==> config.mk <==
export PLATFORM = asap7
export DESIGN_NAME = cernbe_submap_bridge
export DESIGN_NICKNAME = d
export VERILOG_FILES = /design/src/rtl/cernbe_submap_bridge.sv
export SDC_FILE = /design/constraint.sdc
export NUM_CORES = 1
export LEC_CHECK = 0
export BUFFER_PORTS_ARGS = -buffer_cell BUFx3_ASAP7_75t_R
export CORE_ASPECT_RATIO = 0.6
export CORE_UTILIZATION = 24
export CORNER = TC
export CTS_BUF_LIST = BUFx2_ASAP7_75t_R
export DETAILED_ROUTE_END_ITERATION = 8
export GPL_TIMING_DRIVEN = 0
export PLACE_DENSITY = 0.54
export SLEW_MARGIN = 15
export SYNTH_ARGS = -nofsm -noshare
export SYNTH_HDL_FRONTEND = slang
export SYNTH_SLANG_ARGS = --single-unit
==> constraint.sdc <==
# times in ps, capacitances in fF
create_clock -name Clk -period 580 [get_ports Clk]
set_input_delay 58 -clock Clk [delete_from_list [all_inputs] [get_ports Clk]]
set_output_delay 58 -clock Clk [all_outputs]
set_load 3 [all_outputs]
==> src/rtl/cernbe_submap_bridge.sv <==
// CERN-BE bus bridge: one master port fanned out to N_SUB register submaps.
// Writes are registered one cycle and hold the shared submap address bus
// until acknowledged; a read that collides with a write waits in R_PEND and
// replays from its latched address once the write has finished. Both paths
// carry a saturating timeout that turns a silent submap into an error ack.
module cernbe_submap_bridge #(
    parameter int N_SUB   = 4,
    parameter int ADDR_W  = 8,
    parameter int SUB_AW  = 5,
    parameter int DATA_W  = 32,
    parameter int TIMEOUT = 255
) (
    input  logic                    Clk,
    input  logic                    Rst,
    input  logic [ADDR_W-1:2]       VMEAddr,
    output logic [DATA_W-1:0]       VMERdData,
    input  logic [DATA_W-1:0]       VMEWrData,
    input  logic                    VMERdMem,
    input  logic                    VMEWrMem,
    output logic                    VMERdDone,
    output logic                    VMEWrDone,
    output logic                    VMERdError,
    output logic                    VMEWrError,
    output logic [SUB_AW-1:2]       sub_VMEAddr_o,
    output logic [DATA_W-1:0]       sub_VMEWrData_o,
    output logic [N_SUB-1:0]        sub_VMERdMem_o,
    output logic [N_SUB-1:0]        sub_VMEWrMem_o,
    input  logic [N_SUB*DATA_W-1:0] sub_VMERdData_i,
    input  logic [N_SUB-1:0]        sub_VMERdDone_i,
    input  logic [N_SUB-1:0]        sub_VMEWrDone_i
);

    localparam int SLOT_W = ADDR_W - SUB_AW;
    localparam int CNT_W  = $clog2(TIMEOUT + 1);
    localparam logic [CNT_W-1:0] CNT_LAST = CNT_W'(TIMEOUT - 1);
    localparam logic [CNT_W-1:0] CNT_MAX  = CNT_W'(TIMEOUT);

    typedef enum logic {W_IDLE, W_WAIT} w_state_t;
    typedef enum logic [1:0] {R_IDLE, R_PEND, R_WAIT} r_state_t;

    // One-hot slot select; an unmapped slot (zero-extended index >= N_SUB) gives all zeros.
    function automatic logic [N_SUB-1:0] slot_sel(input logic [SLOT_W-1:0] slot);
        logic [N_SUB-1:0] sel;
        sel = '0;
        for (int k = 0; k < N_SUB; k++)
            if (32'(slot) == 32'(k)) sel[k] = 1'b1;
        return sel;
    endfunction

    // Timeout counters stop at TIMEOUT instead of wrapping.
    function automatic logic [CNT_W-1:0] sat_inc(input logic [CNT_W-1:0] v);
        return (v == CNT_MAX) ? v : v + 1'b1;
    endfunction

    w_state_t          w_state, w_next;
    r_state_t          r_state, r_next;
    logic              wr_req_d0;
    logic [ADDR_W-1:2] wr_adr_d0;
    logic [DATA_W-1:0] wr_dat_d0;
    logic [ADDR_W-1:2] rd_adr_q;
    logic [CNT_W-1:0]  wr_cnt, rd_cnt;
    logic              wr_err_q, rd_done_q, rd_err_q;
    logic [N_SUB-1:0]  wr_sel, rd_sel_now, rd_sel_lat, wr_strobe, rd_strobe;
    logic              wr_busy, wr_hit, wr_timeout, wr_unmapped;
    logic              rd_hit, rd_timeout, rd_unmapped;
    logic [DATA_W-1:0] rd_mux;

    assign wr_sel     = slot_sel(wr_adr_d0[ADDR_W-1:SUB_AW]);
    assign rd_sel_now = slot_sel(VMEAddr[ADDR_W-1:SUB_AW]);
    assign rd_sel_lat = slot_sel(rd_adr_q[ADDR_W-1:SUB_AW]);
    assign wr_busy    = (w_state == W_WAIT) || wr_req_d0;
    assign wr_hit     = (w_state == W_WAIT) && |(sub_VMEWrDone_i & wr_sel);

    // Register the write request; address and data are captured only on a strobe so they stay put while it is outstanding.
    always_ff @(posedge Clk or posedge Rst) begin
        if (Rst) begin
            wr_req_d0 <= 1'b0;
            wr_adr_d0 <= '0;
            wr_dat_d0 <= '0;
            rd_adr_q  <= '0;
        end else begin
            wr_req_d0 <= VMEWrMem;
            if (VMEWrMem) begin
                wr_adr_d0 <= VMEAddr;
                wr_dat_d0 <= VMEWrData;
            end
            if (VMERdMem && r_state == R_IDLE) rd_adr_q <= VMEAddr;
        end
    end

    // Write FSM next state: strobe in the cycle after the request, then wait for Done or timeout.
    always_comb begin
        w_next      = w_state;
        wr_strobe   = '0;
        wr_timeout  = 1'b0;
        wr_unmapped = 1'b0;
        case (w_state)
            W_IDLE: if (wr_req_d0) begin
                if (|wr_sel) begin
                    wr_strobe = wr_sel;
                    w_next    = W_WAIT;
                    if (wr_cnt == CNT_LAST) begin
                        wr_timeout = 1'b1;
                        w_next     = W_IDLE;
                    end
                end else begin
                    wr_unmapped = 1'b1;
                end
            end
            W_WAIT: begin
                if (wr_hit) begin
                    w_next = W_IDLE;
                end else if (wr_cnt == CNT_LAST) begin
                    wr_timeout = 1'b1;
                    w_next     = W_IDLE;
                end
            end
        endcase
    end

    // Write state, timeout counter and registered error acknowledge.
    always_ff @(posedge Clk or posedge Rst) begin
        if (Rst) begin
            w_state  <= W_IDLE;
            wr_cnt   <= '0;
            wr_err_q <= 1'b0;
        end else begin
            w_state  <= w_next;
            wr_err_q <= wr_timeout | wr_unmapped;
            if (wr_hit || wr_timeout)
                wr_cnt <= '0;
            else if (|wr_strobe || w_state == W_WAIT)
                wr_cnt <= sat_inc(wr_cnt);
            else
                wr_cnt <= '0;
        end
    end

    // Read FSM next state: issue at once when the bus is free, otherwise park in R_PEND until the write is done.
    always_comb begin
        r_next      = r_state;
        rd_strobe   = '0;
        rd_hit      = 1'b0;
        rd_timeout  = 1'b0;
        rd_unmapped = 1'b0;
        case (r_state)
            R_IDLE: if (VMERdMem) begin
                if (wr_busy || VMEWrMem) begin
                    r_next = R_PEND;
                end else if (|rd_sel_now) begin
                    rd_strobe = rd_sel_now;
                    r_next    = R_WAIT;
                end else begin
                    rd_unmapped = 1'b1;
                end
            end
            R_PEND: if (!wr_busy) begin
                if (|rd_sel_lat) begin
                    rd_strobe = rd_sel_lat;
                    r_next    = R_WAIT;
                end else begin
                    rd_unmapped = 1'b1;
                    r_next      = R_IDLE;
                end
            end
            R_WAIT: begin
                if (|(sub_VMERdDone_i & rd_sel_lat)) begin
                    rd_hit = 1'b1;
                    r_next = R_IDLE;
                end else if (rd_cnt == CNT_LAST) begin
                    rd_timeout = 1'b1;
                    r_next     = R_IDLE;
                end
            end
            default: r_next = R_IDLE;
        endcase
        if (|rd_strobe && rd_cnt == CNT_LAST) begin
            rd_timeout = 1'b1;
            r_next     = R_IDLE;
        end
    end

    // Select the addressed slot's read data.
    always_comb begin
        rd_mux = '0;
        for (int k = 0; k < N_SUB; k++)
            if (rd_sel_lat[k]) rd_mux = sub_VMERdData_i[k*DATA_W +: DATA_W];
    end

    // Read state, timeout counter and the one-cycle read-out pipeline.
    always_ff @(posedge Clk or posedge Rst) begin
        if (Rst) begin
            r_state   <= R_IDLE;
            rd_cnt    <= '0;
            rd_done_q <= 1'b0;
            rd_err_q  <= 1'b0;
            VMERdData <= '0;
        end else begin
            r_state   <= r_next;
            rd_done_q <= rd_hit | rd_timeout | rd_unmapped;
            rd_err_q  <= rd_timeout | rd_unmapped;
            if (rd_hit)
                VMERdData <= rd_mux;
            else if (rd_timeout || rd_unmapped)
                VMERdData <= '1;
            if (rd_hit || rd_timeout)
                rd_cnt <= '0;
            else if (|rd_strobe || r_state == R_WAIT)
                rd_cnt <= sat_inc(rd_cnt);
            else
                rd_cnt <= '0;
        end
    end

    assign sub_VMEAddr_o   = wr_busy ? wr_adr_d0[SUB_AW-1:2]
                           : (r_state == R_PEND) ? rd_adr_q[SUB_AW-1:2]
                           : VMEAddr[SUB_AW-1:2];
    assign sub_VMEWrData_o = wr_dat_d0;
    assign sub_VMEWrMem_o  = wr_strobe;
    assign sub_VMERdMem_o  = rd_strobe;
    assign VMEWrDone       = wr_hit | wr_err_q;
    assign VMEWrError      = wr_err_q;
    assign VMERdDone       = rd_done_q;
    assign VMERdError      = rd_err_q;

endmodule
Word level (Yosys, flattened, before mapping) --
Cells that the tools add are included.
Word-level totals: flip-flop bits (word level) 99, latch bits 0, RAM bits 0, ROM bits 0, bits of input ports 178, output and inout bits 79, word-level logic and storage cells 135, memories 0
Cells by class: $add $sub $neg 2, multiply operators 0, div/mod/pow operators 0, order comparisons 0, eq/ne operators 21, shift-type cells 0, mux-type cells 69, bitwise operators 8, reduce and logical (&&, ||, !) cells 23
Operator list (number):
- $mux 32 | 6
- $mux 8 | 6
- $mux 1 | 34
- $eq 8x8->1 const B | 4
- $mux 4 | 8
- $reduce_or 4->1 | 7
- $eq 3x2->1 const B | 6
- $add 8x1->8 const B | 2
- $mux 2 | 8
- $eq 3x1->1 const B | 3
- $logic_not 3->1 | 3
- $ne 3x3->1 const B | 3
- $and 4x4->4 | 2
- $pmux 4 s2 | 1
- $logic_or 1x1->1 | 7
- $mux 3 | 2
- $pmux 1 s2 | 3
- $pmux 2 s3 | 1
- $or 1x1->1 | 5
- $ne 4x1->1 const B | 1
- $ne 4x4->1 const B | 1
- $reduce_and 4->1 | 1
- $logic_and 1x1->1 | 3
- $ne 3x2->1 const B | 1
- other kinds (5) | 5

Logic depth before layout (Yosys ltp) --
depth after elaboration 13, gate-level depth with buffers 8, mapped depth without buffers 5

Worst setup path before layout --
No wires, ideal clock.
path kind reg2reg, start point register r_state[1], end point register VMERdData[10], data arrival time 285.3 ps, slack 275.6 ps, cell stages (with the launch flop) 9, path buffers 3, clock period less this slack 304.4 ps, cell sequence DFFASRHQNx1 > AND3x2 > BUFx6f > AND4x2 > OA21x2 > AO211x2 > BUFx12f > BUFx12f > OA31x2
Between the ends: word-level cells in the longest chain between the ends 7, elaborated cells on any way between the ends 13
RTL lines:
- from (decl) | RTL line 56 | r_state_t r_state, r_next;
- from (signal assigned) | RTL line 199 | r_state <= r_next;
- $eq 2x1->1 / $logic_not 2->1 (equally long branches) | RTL line 146 | case (r_state)
- $pmux 4 s2 | RTL line 146
- $reduce_or 4->1 | RTL line 177 | if (|rd_strobe && rd_cnt == CNT_LAST) begin
- $logic_and 1x1->1 | RTL line 177
- $mux 1 | RTL line 177
- $logic_or 1x1->1 | RTL line 204 | else if (rd_timeout || rd_unmapped)
- $reduce_bool 2->1 (no source line)
- to (signal assigned) | RTL line 203 | VMERdData <= rd_mux;
- to (decl) | RTL line 16 | output logic [DATA_W-1:0] VMERdData,
Parallel ways exist; a longest one is shown, timed or not. A chain may end at the register's enable or synchronous reset.

Worst setup path after layout --
start point register rd_adr_q[7] in the netlist's numbering, end point output sub_VMERdMem_o[1]
Between the ends: word-level cells in the longest chain between the ends 6, elaborated cells on any way between the ends 12
RTL lines:
- from (decl) | RTL line 60 | logic [ADDR_W-1:2] rd_adr_q;
- from (signal assigned) | RTL line 87 | if (VMERdMem && r_state == R_IDLE) rd_adr_q <= VMEAddr;
- $eq 3x1->1, or another cell as far along | RTL line 46 | if (32'(slot) == 32'(k)) sel[k] = 1'b1;
- $mux 1 | RTL line 46
- $reduce_or 4->1 | RTL line 158 | if (|rd_sel_lat) begin
- $mux 4 (*) | RTL line 158
- $mux 4 (*) | RTL line 157 | R_PEND: if (!wr_busy) begin
- $pmux 4 s2 (*) | RTL line 146
- to (decl) | RTL line 26 | output logic [N_SUB-1:0] sub_VMERdMem_o,
Mark *: on every way between the ends. The rest lies on a longest branch, timed or not.

==> metrics.md <==
| Metric | Value |
|---|---|
| CTS Sinks | 99 |
| Count of different cell masters after synthesis | 34 |
| First-pass GRT wire length | about 3700 um |
| Most common cell after layout, fill and taps aside | BUFx3 |
| Via count | around 7200 |
| Most frequent cells in the layout | BUFx3 (256), BUFx2 (109), DFFASRHQNx1 (99), TIEHIx1 (99), INVx1 (91) |
| Die Wd | approximately 26 um |
| Avg WL per Cell | between 2 and 2.5 um |
| Fin util | roughly a third |
| Most area-consuming cells after synthesis | DFFASRHQNx1 (45%), AO22x1 (10%), OA31x2 (8.6%) |
| Setup crit end kind | output port |
| M3 Wirelength | around 1000 um |
| Number of CTS-inserted buffers | 9 |
| Multi-input gate area | 38.6 sq um |
| Rows | 53 |
| WL M2 | 1040 um |
| H-tree depth | 3 |
| Worst R2R Path Depth | 7 |
| Hold Buf Count CTS | 40 |
| Final Worst Setup Slack | 196 ps |
| Iter 0 DRT Violations | about 120 |
| Status | finished, final reports clean |
| Synthesis-to-layout area growth | 44.2% |
| Global-route usage over all layers | about 7% |
| Pin count of the biggest net entering global routing | 40 |
| Initial core utilization | about a quarter |
| Setup Crit Path Kind | reg -> out |
| Die area | between 400 and 500 sq um |
| Die H | roughly 16 um |
| Leak | 96.7 nW |
| Avg Inst Size Synth | ~0.15 sq um |
| Core area | between 300 and 400 sq um |
| Ant. Diodes | 0 |
| Fillers | between 1500 and 2000 |
| Pwr per Cell Area | approximately 6100 nW/um^2 |
| Max Used Layer | M5 |
| DRC errors left | 0 |
| Startpoint Class | register |
| Area share of the largest cell type after synthesis | approximately 45% |
| Yosys Warn Count | 1 |
| Slew HR | a little under three quarters |
| Vias in the first global route | just under 7000 |
| Post-CTS Resized | 0 |
| Synth area leader | DFFASRHQNx1 |
| Area of placed instances | 114 sq um |
| CTS tree | done |
| Max-cap violations | 0 |
| Min-Delay Path Depth | 4 |
| Hold Fails Final Rpt | 0 |
| Max Slew Vio Count | 0 |
| ANT nets after route | 0 |
| M4 routed WL | between 200 and 300 um |
| CTS max path bufs | 2 |
| Peak VDD IR | around 1.3 mV |
| Dpl hpwl | 1970 um |
| Final #Nets | around 1200 |
| Arr. time, crit path | between 300 and 400 ps |
| Post-layout instance area | between 100 and 150 sq um |
| Routed vias/inst | 6.51 |
| Unrepaired setup endpoints after global routing | false |
| Worst-path clk slew | 53 ps |
| Final setup fails | 0 |
| Tmin final | slightly below 400 ps |
| Initial DRT Pass Iterations | 3 |
| Clk Latency, worst-skew pair | just under 80 ps |
| Crit-path max FO | 10 |
| Tcrit/Tclk final | roughly 66% |
| Sequential area share after synthesis | about 45% |
| Yosys reg bits | 99 |
| Port buffer count | ~260 |
| Pre-CTS setup slack | 248 ps |
| Clk_skew | approximately 8.8 ps |
| Worst-margin pin slew | slightly above 90 ps |
| Req. time, crit path | between 500 and 600 ps |
| Root buf cell | BUFx2 |
| I/O pin total | 257 |
| Max Freq | 2600 MHz |
| GPL Wtd Cong | around 0.56 |
| Ratio of cells with drive above 1 in the final layout | 49.2% |
| Post-CTS Setup Inserts | 0 |
| Storage cell area | about 38 sq um |
| Total grt overflow | 0 |
| Post-Syn Area | between 80 and 90 sq um |
| DRT Wirelength | about 2500 um |
| Mapped Cells | 559 |
| Setup TNS | 0 ps |
| HP Class | in -> reg |
sequential cells by signal (all words and copies together) (netlist names), 2 cells and up:
name	cells
wr_adr_d0	6
rd_cnt	8
rd_adr_q	6
r_state	2
sub_VMEWrData_o	32
wr_cnt	8
VMERdData	32
logic make-up (layout without fill, tap and decap cells):
family,after synthesis,in the layout,share of synthesized area (%)
AND/OR/NAND/NOR,150,150,16.1
XOR/XNOR,3,3,0.576
buffers and inverters,127,472,8.86
other,1,99,0.0523
AO/OA/AOI/OAI,179,179,29.5
flip-flops,99,99,44.9
routing by layer:
layer  global-route usage, %  vias up
M6                         0        0
M5                      2.95        0
M1                         -     2711
M3                      11.7      459
M2                      16.8     3854
M7                         0        -
M4                      3.56      187
critical path, stage by stage, from the launching register on:
cell and delay, ps:
DFFASRHQNx1 90, AND2x2 36, AND2x2 27, BUFx2 34, AO32x1 38, BUFx3 22
where the power goes:
part | internal [mW] | leakage [nW] | switching [mW] | total (mW)
logic | 0.194 | 77.3 | 0.188 | 0.381
registers | 0.236 | 18.2 | 0.0287 | 0.265
clock network | 0.0209 | 1.20 | 0.0732 | 0.0941
through the flow:
step | std cells | power (mW) | hold slack, ps
floorplan | 657 | 0.528 | 47.6
global placement | 1019 | 0.645 | 62.9
detailed placement | 1021 | 0.646 | 63.1
CTS | 1077 | 0.744 | 0.0993
global route | 1108 | 0.773 | 0.275
finish | 1108 | 0.740 | 11.6
cell usage after synthesis, drive strengths merged:
cell type / number
OR3: 41
OA211: 6
OR4: 6
AND4: 4
XOR2: 2
NOR3: 1
AOI21: 4
AOI22: 1
BUF: 34
OR2: 3
OAI21: 5
AND3: 18
INV: 93
AO32: 5
AO211: 1
NAND2: 56
OA31: 33
OA21: 50
AND2: 12
XNOR2: 1
AND5: 1
AOI221: 1
NOR2: 8
AO22: 65
AO21: 6
DFFASRHQN: 99
TIEHI: 1
AOI211: 2
cell type report:
type	count	share of cell area (%)
Tap cell	106	2.57
Inverter	93	3.44
Tie cell	99	3.59
Timing Repair Buffer	329	23.5
Sequential cell	99	31.1
Buffer	34	2.75
Clock inverter	7	0.448
Clock buffer	9	0.544
Multi-Input combinational cell	332	32.0
worst paths after layout:
path | from | end | slack (ps)
setup reg to reg | w_state | VMERdData[25] | 245
max in group asynchronous | Rst | wr_cnt[1] | 426
min in group asynchronous | Rst | sub_VMEWrData_o[21] | 20
hold reg to reg | sub_VMEWrData_o[31] | sub_VMEWrData_o[31] | 65
setup / recovery | rd_adr_q[7] | sub_VMERdMem_o[1] | 196
hold / removal | VMEAddr[7] | wr_adr_d0[7] | 12
Note: power is estimated with default switching activity, not from simulation.
